===== src/rtl/fsm_pkg.sv =====
// Shared state encodings for the FIFO flow-control sequencer.
package fsm_pkg;

   typedef enum logic [2:0] {
      ST_RESET  = 3'd0,
      ST_INIT   = 3'd1,
      ST_IDLE   = 3'd2,
      ST_ACTIVE = 3'd3,
      ST_ERROR  = 3'd4
   } state_t;

endpackage


===== src/rtl/prio_enc.sv =====
// Lowest-set-index encoder; returns 0 when no request bit is set.
module prio_enc #(
   parameter int N  = 5,
   parameter int IW = $clog2(N)
) (
   input  logic [N-1:0]  req,
   output logic [IW-1:0] idx
);

   always_comb begin
      idx = '0;
      // Scan downward so the lowest set bit is the last (winning) write.
      for (int i = N - 1; i >= 0; i--) begin
         if (req[i]) idx = IW'(i);
      end
   end

endmodule


===== src/rtl/flow_ctrl_fsm.sv =====
// Flow-control sequencer: threshold load, idle/active tracking over a FIFO bank,
// and sticky error capture with explicit clear.
//
// state  | meaning
// RESET  | post-reset, unconditionally moves to INIT
// INIT   | thresholds reloaded every cycle, leaves when init drops
// IDLE   | all FIFOs empty
// ACTIVE | at least one FIFO recently non-empty
// ERROR  | FIFO error captured, waits for err_clr with errors gone
module flow_ctrl_fsm #(
   parameter int NUM_FIFOS = 5,
   parameter int TH_W      = 8,
   parameter int IDLE_HOLD = 2
) (
   input  logic                         clk,
   input  logic                         reset,
   input  logic                         init,
   input  logic                         err_clr,
   input  logic [TH_W-1:0]              UMF,
   input  logic [TH_W-1:0]              UVC,
   input  logic [TH_W-1:0]              UD,
   input  logic [NUM_FIFOS-1:0]         FIFO_ERROR,
   input  logic [NUM_FIFOS-1:0]         FIFO_EMPTY,
   output logic [TH_W-1:0]              UMF_OUT,
   output logic [TH_W-1:0]              UVC_OUT,
   output logic [TH_W-1:0]              UD_OUT,
   output logic                         error_out,
   output logic                         active_out,
   output logic                         idle_out,
   output logic [$clog2(NUM_FIFOS)-1:0] error_id,
   output logic [NUM_FIFOS-1:0]         error_mask,
   output logic [2:0]                   state_out
);
   import fsm_pkg::*;

   localparam int IW = $clog2(NUM_FIFOS);
   localparam int CW = $clog2(IDLE_HOLD + 1);
   localparam logic [CW-1:0] HOLD_TC = CW'(IDLE_HOLD);

   state_t          state;
   state_t          state_nxt;
   logic [CW-1:0]   hold_cnt;
   logic [CW-1:0]   hold_inc;
   logic            hold_done;
   logic            any_err;
   logic            all_empty;
   logic [IW-1:0]   low_idx;
   logic            idle_nxt;
   logic            active_nxt;
   logic            error_nxt;

   assign any_err   = |FIFO_ERROR;
   assign all_empty = &FIFO_EMPTY;
   assign hold_inc  = (hold_cnt == HOLD_TC) ? hold_cnt : hold_cnt + CW'(1);
   assign hold_done = (hold_inc == HOLD_TC);
   assign state_out = state;

   prio_enc #(.N(NUM_FIFOS), .IW(IW)) u_prio_enc (
      .req (FIFO_ERROR),
      .idx (low_idx)
   );

   always_ff @(posedge clk or negedge reset) begin
      if (!reset) begin
         state      <= ST_RESET;
         idle_out   <= 1'b0;
         active_out <= 1'b0;
         error_out  <= 1'b0;
         hold_cnt   <= '0;
         UMF_OUT    <= '0;
         UVC_OUT    <= '0;
         UD_OUT     <= '0;
         error_id   <= '0;
         error_mask <= '0;
      end else begin
         state      <= state_nxt;
         idle_out   <= idle_nxt;
         active_out <= active_nxt;
         error_out  <= error_nxt;
         if (state_nxt != state || !all_empty) begin
            hold_cnt <= '0;
         end else if (state == ST_ACTIVE) begin
            hold_cnt <= hold_inc;
         end
         if (state == ST_INIT) begin
            UMF_OUT <= UMF;
            UVC_OUT <= UVC;
            UD_OUT  <= UD;
         end
         // Snapshot only on entry so a later partial clear cannot overwrite it.
         if (state_nxt == ST_ERROR && state != ST_ERROR) begin
            error_mask <= FIFO_ERROR;
            error_id   <= low_idx;
         end
      end
   end

   always_comb begin
      state_nxt = state;
      case (state)
         ST_RESET:  state_nxt = ST_INIT;
         ST_INIT: begin
            if (any_err)    state_nxt = ST_ERROR;
            else if (!init) state_nxt = ST_IDLE;
         end
         ST_IDLE: begin
            if (any_err)         state_nxt = ST_ERROR;
            else if (init)       state_nxt = ST_INIT;
            else if (!all_empty) state_nxt = ST_ACTIVE;
         end
         ST_ACTIVE: begin
            if (any_err)                     state_nxt = ST_ERROR;
            else if (init)                   state_nxt = ST_INIT;
            else if (all_empty && hold_done) state_nxt = ST_IDLE;
         end
         ST_ERROR: begin
            if (err_clr && !any_err) state_nxt = ST_INIT;
         end
         default:   state_nxt = ST_RESET;
      endcase
   end

   always_comb begin
      idle_nxt   = (state_nxt == ST_IDLE);
      active_nxt = (state_nxt == ST_ACTIVE);
      error_nxt  = (state_nxt == ST_ERROR);
   end

endmodule


===== config.mk =====
export PLATFORM = ihp-sg13g2
export DESIGN_NAME = flow_ctrl_fsm
export DESIGN_NICKNAME = d
export VERILOG_FILES = /design/src/rtl/fsm_pkg.sv /design/src/rtl/prio_enc.sv /design/src/rtl/flow_ctrl_fsm.sv
export SDC_FILE = /design/constraint.sdc
export NUM_CORES = 1
export LEC_CHECK = 0
export ABC_AREA = 1
export BUFFER_PORTS_ARGS = -buffer_cell sg13g2_buf_2
export CAP_MARGIN = 30
export CORE_MARGIN = 25
export CORE_UTILIZATION = 48
export DETAILED_ROUTE_END_ITERATION = 7
export PLACE_DENSITY = 0.8
export SLEW_MARGIN = 10
export SYNTH_ARGS = -nofsm -noshare
export SYNTH_HDL_FRONTEND = slang
export SYNTH_HIERARCHICAL = 1
export SYNTH_SLANG_ARGS = --single-unit

===== constraint.sdc =====
create_clock -name clk -period 1.31 [get_ports clk]
set_input_delay 0.393 -clock clk [delete_from_list [all_inputs] [get_ports clk]]
set_output_delay 0.393 -clock clk [all_outputs]
set_load 0.1 [all_outputs]

==> results.yml, run 1 <==
worst_setup_path:
  worstSetupPathType: "register to primary output"
  end_kind: "primary output"
  r2r_cells: 8
  crit_buf_inv: 1
  cp_slowest_cell: "dfrbpq_1"
  path_max_fanout: 7
  slowest_delay_ns: 0.27
  r2r_end: "hold_cnt[0]"
  worstPathArrival_ns: 0.76
  worst_setup_path_start_kind: "register"
  crit_chain: "buf_2"
  r2r_slack_ns: 0.24
  required_ns: 0.92
  cp_top_family: "flip-flops"
  reg2reg_from: "state_out[0]"
timing:
  drv_fanout: 0
  finalHoldViolations: 0
  setup_viol: 0
  fmax_mhz: 871
  worst_slew_pin_slew_ns: 0.228
  clock_skew_ns: 0.00254
  setup_tns_ns: 0
  min_period_over_period: 0.877
  slew_viol_final: 0
  min_period_ns: 1.15
  slew_headroom: 0.909
  whs_ns: 0.312
  rsz0062_at_grt: "false"
  fin_ws_ns: 0.162
grt:
  grt.busiest_layer: "Metal2"
  grt_pass1_vias: 1371
  gr-usage-metal2: 0.134
  grtUsageTotal: 0.0567
  antenna_found_initial: 0
  grt_pass1_wl_mm: 10.3
  gr-total-overflow: 0
  metal3_usage: 0.0968
  grt_max_degree: 9
  grt_use_metal4: 0
die:
  die_h_um: 130
  num_io_pins: 76
  num_rows: 20
  die-area_mm2: 0.0169
  taps: 0
  core_mm2: 0.00599
  initial_core_util: 0.514
  die_w_um: 130
final_layout:
  area_growth_pct: 28.3
  nets: 268
  layout.cells.non_filler: 229
  nFillCells: 288
  drive_gt1_frac: 0.476
  fin_util: 0.660
  register_area_mm2: 0.00191
  multi_input_area_mm2: 0.00104
  diodes: 0
routing:
  ant_nets: 0
  viasPerCell: 5.42
  drcViolationCount: 0
  drt_iter0_drc: 74
  totalWireLength_mm: 6.96
  drtPass1Iterations: 4
  vias: 1241
  wl_per_cell_um: 30.4
clock_network:
  clk_pin_slew_worst_paths_ns: 0.04
  clk_path_buf_depth: 2
  post_cts_resized: 0
  cts_root_buf: "buf_4"
  cts-hold-fix-buffers: 0
  clock-sinks: 39
  clock_latency_ns: 0.22
  cts_setup_buffers: 0
  cts_max_level: 3
  cts_tree: "built"
  cts_buffers: 9
yosys:
  synth_top_area_share: 0.621
  synthCells: 135
  yosysSeqAreaShare: 0.621
  synth_ff_type: "dfrbpq_1"
  synth_area_leaders: "dfrbpq_1 62%, mux2_1 18%, nand2_1 2.8%"
  avgSynthCellArea_um2: 22.8
  ys_ff_latch: 39
  netlist_area_mm2: 0.00308
  synth_nets: 173
  yosysTopAreaCell: "dfrbpq_1"
  ys_warn_count: 4
  synth_cell_types: 25
hold_path:
  min-delay-start: "error_mask[2]"
  hold_class: "register to register"
  min_to: "error_mask[2]"
  whs_path_depth: 2
place:
  place_hpwl_mm: 5.85
  pre_cts_ws_ns: 0.0370
  place.gp.congestion: 0.566
  io_buffers: 75
  placed_cells: 219
status:
  outcome: "finished, final reports clean"
run:
  maxCapViolCount: 0
pwr:
  powerDensity_mw_per_mm2: 1530
  ir_drop_mv: 8.58
  leakage_nw: 155
-- sequential cells by signal (all words and copies together) (netlist names) --
register,cells
error_id,3
hold_cnt,2
UMF_OUT,8
error_mask,5
idle_out,1
UD_OUT,8
active_out,1
state_out,2
error_out,1
UVC_OUT,8
-- cell families (layout without fill, tap and decap cells) --
group	Yosys count	in the layout	synth area share
XOR/XNOR	1	1	0.00471
AO/OA/AOI/OAI	8	8	0.0265
buffers and inverters	15	109	0.0430
flip-flops	39	39	0.621
AND/OR/NAND/NOR	41	41	0.122
multiplexers	31	31	0.183
-- worst max path at each step --
| stage | start | endpoint | slack (ns) | depth (start not counted) |
|---|---|---|---|---|
| after floorplan | state_out[0] | hold_cnt[0] | 0.0008 | 8 |
| after global placement | FIFO_ERROR[4] | error_mask[4] | 0.09 | 8 |
| final | error_out | state_out[2] | 0.16 | 1 |
| after global routing | error_out | state_out[2] | 0.10 | 1 |
| after detailed placement | FIFO_ERROR[0] | error_mask[4] | 0.04 | 7 |
| after CTS | error_out | error_out | 0.14 | 1 |
-- cells in the final DEF, fill, tap and decap left out, types with 2 or more instances in the layout --
cell type   n
nand2_1    12
a21oi_1     4
mux2_1     30
dfrbpq_1   39
nand2b_1    2
buf_1       7
inv_1       9
nor2_1      4
nand3_1     2
buf_4       9
nand2_2     6
o21ai_1     2
inv_2       2
nor2b_1     5
buf_2      80
nor2_2      6
-- cell type report --
cell class	count	area share
Inverter	11	0.0174
Sequential cell	39	0.483
Multi-Input combinational cell	81	0.262
Timing Repair Buffer	88	0.202
Clock inverter	1	0.00138
Clock buffer	9	0.0331
-- metal layers --
metal,routed length [um],share of wire,up-vias
Metal1,-,-,665
Metal2,3450,0.50,558
Metal3,3440,0.49,18
Metal4,68,0.0098,0
Metal5,0,0,-
-- report_power, final --
part           total [mW]  switching [mW]  internal, mW
Combinational        3.03            2.25         0.777
Clock               0.505           0.252         0.254
Sequential           2.51           0.190          2.32
Total                6.04            2.69          3.35
-- synthesized netlist by cell type (4+ instances only) --
master    number
dfrbpq_1      39
nor2b_1        5
a21oi_1        4
mux2_1        30
inv_1          8
nor2_2         6
nor2_1         4
nand2_1       12
nand2_2        6
-- per-stage QoR --
step           cell area (um^2)  power (mW)
3_5_place_dp               3820        5.59
4_1_cts                    3950        6.10
5_1_grt                    3950        6.27
6_report                   3950        6.04
3_3_place_gp               3820        5.53
2_1_floorplan              3080        4.97
No activity file was read; power rests on OpenSTA's default activity.
==> run 2: changes to the inputs <==
ABC_AREA = 0   (was 1)
PLACE_DENSITY = 0.81   (was 0.8)
==> run 2 against run 1 <==
Effect of this change:
- core utilization grew 1.8 points
- synthesized area shrank 2.8%
- global-route usage shrank 0.24 points
- sequential power is essentially flat
- largest cell class unchanged
==> results.yml, run 2 <==
status:
  outcome: "finished, final reports clean"
pwr:
  powerDensity_mw_per_mm2: 1520
  p_total_mw: 6.10
  leakage_nw: 149
  clkPwrFrac: 0.094
  ir_drop_mv: 12.5
  swShare: 0.438
  p_comb_frac: 0.497
  p_sw_mw: 2.67
  seq_power_share: 0.409
  p_int_mw: 3.43
timing:
  finalHoldViolations: 0
  rsz0062_at_grt: "false"
  min_period_ns: 1.21
  setup_tns_ns: 0
  whs_ns: 0.307
  min_period_over_period: 0.920
  fmax_mhz: 830
  worst_slew_pin_slew_ns: 0.225
  setup_viol: 0
  slew_headroom: 0.910
  drv_fanout: 0
  fin_ws_ns: 0.105
  slew_viol_final: 0
  clock_skew_ns: 0.00325
grt:
  gr-usage-metal2: 0.126
  grtUsageTotal: 0.0543
  grt_pass1_vias: 1354
  gr-total-overflow: 0
  antenna_found_initial: 0
  grt_pass1_wl_mm: 9.45
  metal3_usage: 0.0948
  grt_max_degree: 9
  grt_use_metal4: 0
  grt.busiest_layer: "Metal2"
yosys:
  yosysTopAreaCell: "dfrbpq_1"
  synth_top_area_share: 0.638
  ys_warn_count: 4
  avgSynthCellArea_um2: 24.0
  yosys-top-cells-count: "39 x dfrbpq_1, 31 x mux2_1, 9 x inv_1"
  synthCells: 125
  synth.most_common_cell: "dfrbpq_1"
  synth_nets: 163
  netlist_area_mm2: 0.00299
  synth_cell_types: 26
  yosysSeqAreaShare: 0.638
  ys_ff_latch: 39
  synth_ff_type: "dfrbpq_1"
  synth_area_leaders: "dfrbpq_1 64%, mux2_1 19%, nor2_1 1.7%"
final_layout:
  reg_top3: "UD_OUT: 8 flops, UMF_OUT: 8 flops, UVC_OUT: 8 flops"
  diodes: 0
  final_common_cell: "buf_2"
  fin_area_mm2: 0.00401
  multi_input_area_mm2: 0.00101
  area_growth_pct: 33.9
  layout.cells.non_filler: 232
  fin_util: 0.678
  mostFrequentLayoutCells: "77 x buf_2, 36 x dfrbpq_1, 31 x mux2_1"
  nFillCells: 267
  drive_gt1_frac: 0.405
  nets: 265
  register_area_mm2: 0.00192
worst_setup_path:
  crit_buf_inv: 2
  cp_slowest_cell: "buf_2"
  worst_setup_path_start_kind: "register"
  endpoint: "error_out"
  r2r_cells: 5
  end_kind: "primary output"
  path_depth: 2
  worstPathArrival_ns: 0.81
  required_ns: 0.92
  reg2reg_from: "state_out[0]"
  path_max_fanout: 7
  r2r_slack_ns: 0.23
  crit_start: "error_out"
  cp_top_family: "buffers and inverters"
  worstSetupPathType: "register to primary output"
  slowest_delay_ns: 0.25
  crit_chain: "buf_1, buf_2"
  r2r_end: "UD_OUT[6]"
routing:
  wl_metal2_mm: 3.33
  ant_nets: 0
  viasPerCell: 5.38
  drtPass1Iterations: 4
  drt_iter0_drc: 120
  wl_metal3_mm: 3.11
  dr_wl_metal4_um: 28
  drcViolationCount: 0
  totalWireLength_mm: 6.48
  vias: 1248
  wl_per_cell_um: 27.9
clock_network:
  clk_pin_slew_worst_paths_ns: 0.04
  clock-sinks: 39
  cts_tree: "built"
  cts-hold-fix-buffers: 0
  post_cts_resized: 0
  cts_max_level: 3
  cts_buffers: 9
  clk_path_buf_depth: 2
  cts_root_buf: "buf_4"
  clock_latency_ns: 0.22
  cts_setup_buffers: 0
die:
  core_mm2: 0.00591
  taps: 0
  die_w_um: 129
  num_rows: 20
  die-area_mm2: 0.0166
  num_io_pins: 76
  die_h_um: 129
  initial_core_util: 0.506
place:
  io_buffers: 75
  place.gp.congestion: 0.559
  place_hpwl_mm: 5.50
  pre_cts_ws_ns: 0.00776
  dpl-instance-area_mm2: 0.00383
  placed_cells: 216
run:
  maxCapViolCount: 0
hold_path:
  hold_class: "register to register"
## run 2: changes by cell type after synthesis, moves of 3 or more
cell and change:
nand2_1 -10, nor2_2 -6, nand2_2 -5, nor2_1 +3
nor2b_1 -3
## run 2: metal layers
| layer | vias up | part of all wire |
|---|---|---|
| Metal1 | 676 | - |
| Metal2 | 566 | 0.51 |
| Metal3 | 6 | 0.48 |
| Metal4 | 0 | 0.0043 |
| Metal5 | - | 0 |
## run 2: how the worst min path moves through the flow
| stage | startpoint | end | depth (start not counted) | slack (ns) |
|---|---|---|---|---|
| final | error_mask[4] | error_mask[4] | 2 | 0.31 |
| after floorplan | hold_cnt[1] | hold_cnt[1] | 2 | 0.35 |
| after global placement | error_mask[4] | error_mask[4] | 2 | 0.29 |
| after detailed placement | error_mask[4] | error_mask[4] | 2 | 0.30 |
| after global routing | error_mask[4] | error_mask[4] | 2 | 0.33 |
| after CTS | error_mask[4] | error_mask[4] | 2 | 0.31 |
## run 2: power groups by stage
stage               clock network [mW]  registers (mW)  logic (mW)
floorplan                            0            4.22       0.654
global placement                     0            2.49        3.03
detailed placement                   0            2.52        3.06
CTS                              0.584            2.50        3.06
global route                     0.638            2.54        3.16
finish                           0.570            2.49        3.03
## run 2: cells by family (layout without fill, tap and decap cells)
group,after synthesis,in the layout,synth area share
muxes,31,31,0.188
DFF,39,39,0.638
and+or+nand+nor,31,31,0.105
xor gates and xnor gates,2,2,0.00970
buffers and inverters,12,119,0.0248
AOI/OAI and AO/OA,10,10,0.0345
## run 2: layout make-up
class / instances / share of cell area
Inverter: 9 / 0.0122
Multi-Input combinational cell: 74 / 0.252
Sequential cell: 39 / 0.478
Clock buffer: 15 / 0.0435
Clock inverter: 1 / 0.00136
Timing Repair Buffer: 94 / 0.213
## run 2: worst register-to-register path: stages (launching register included)
cell and delay [ns]:
dfrbpq_2 0.21, inv_1 0.05, nor3_2 0.16, buf_8 0.13, buf_1 0.20, mux2_1 0.21
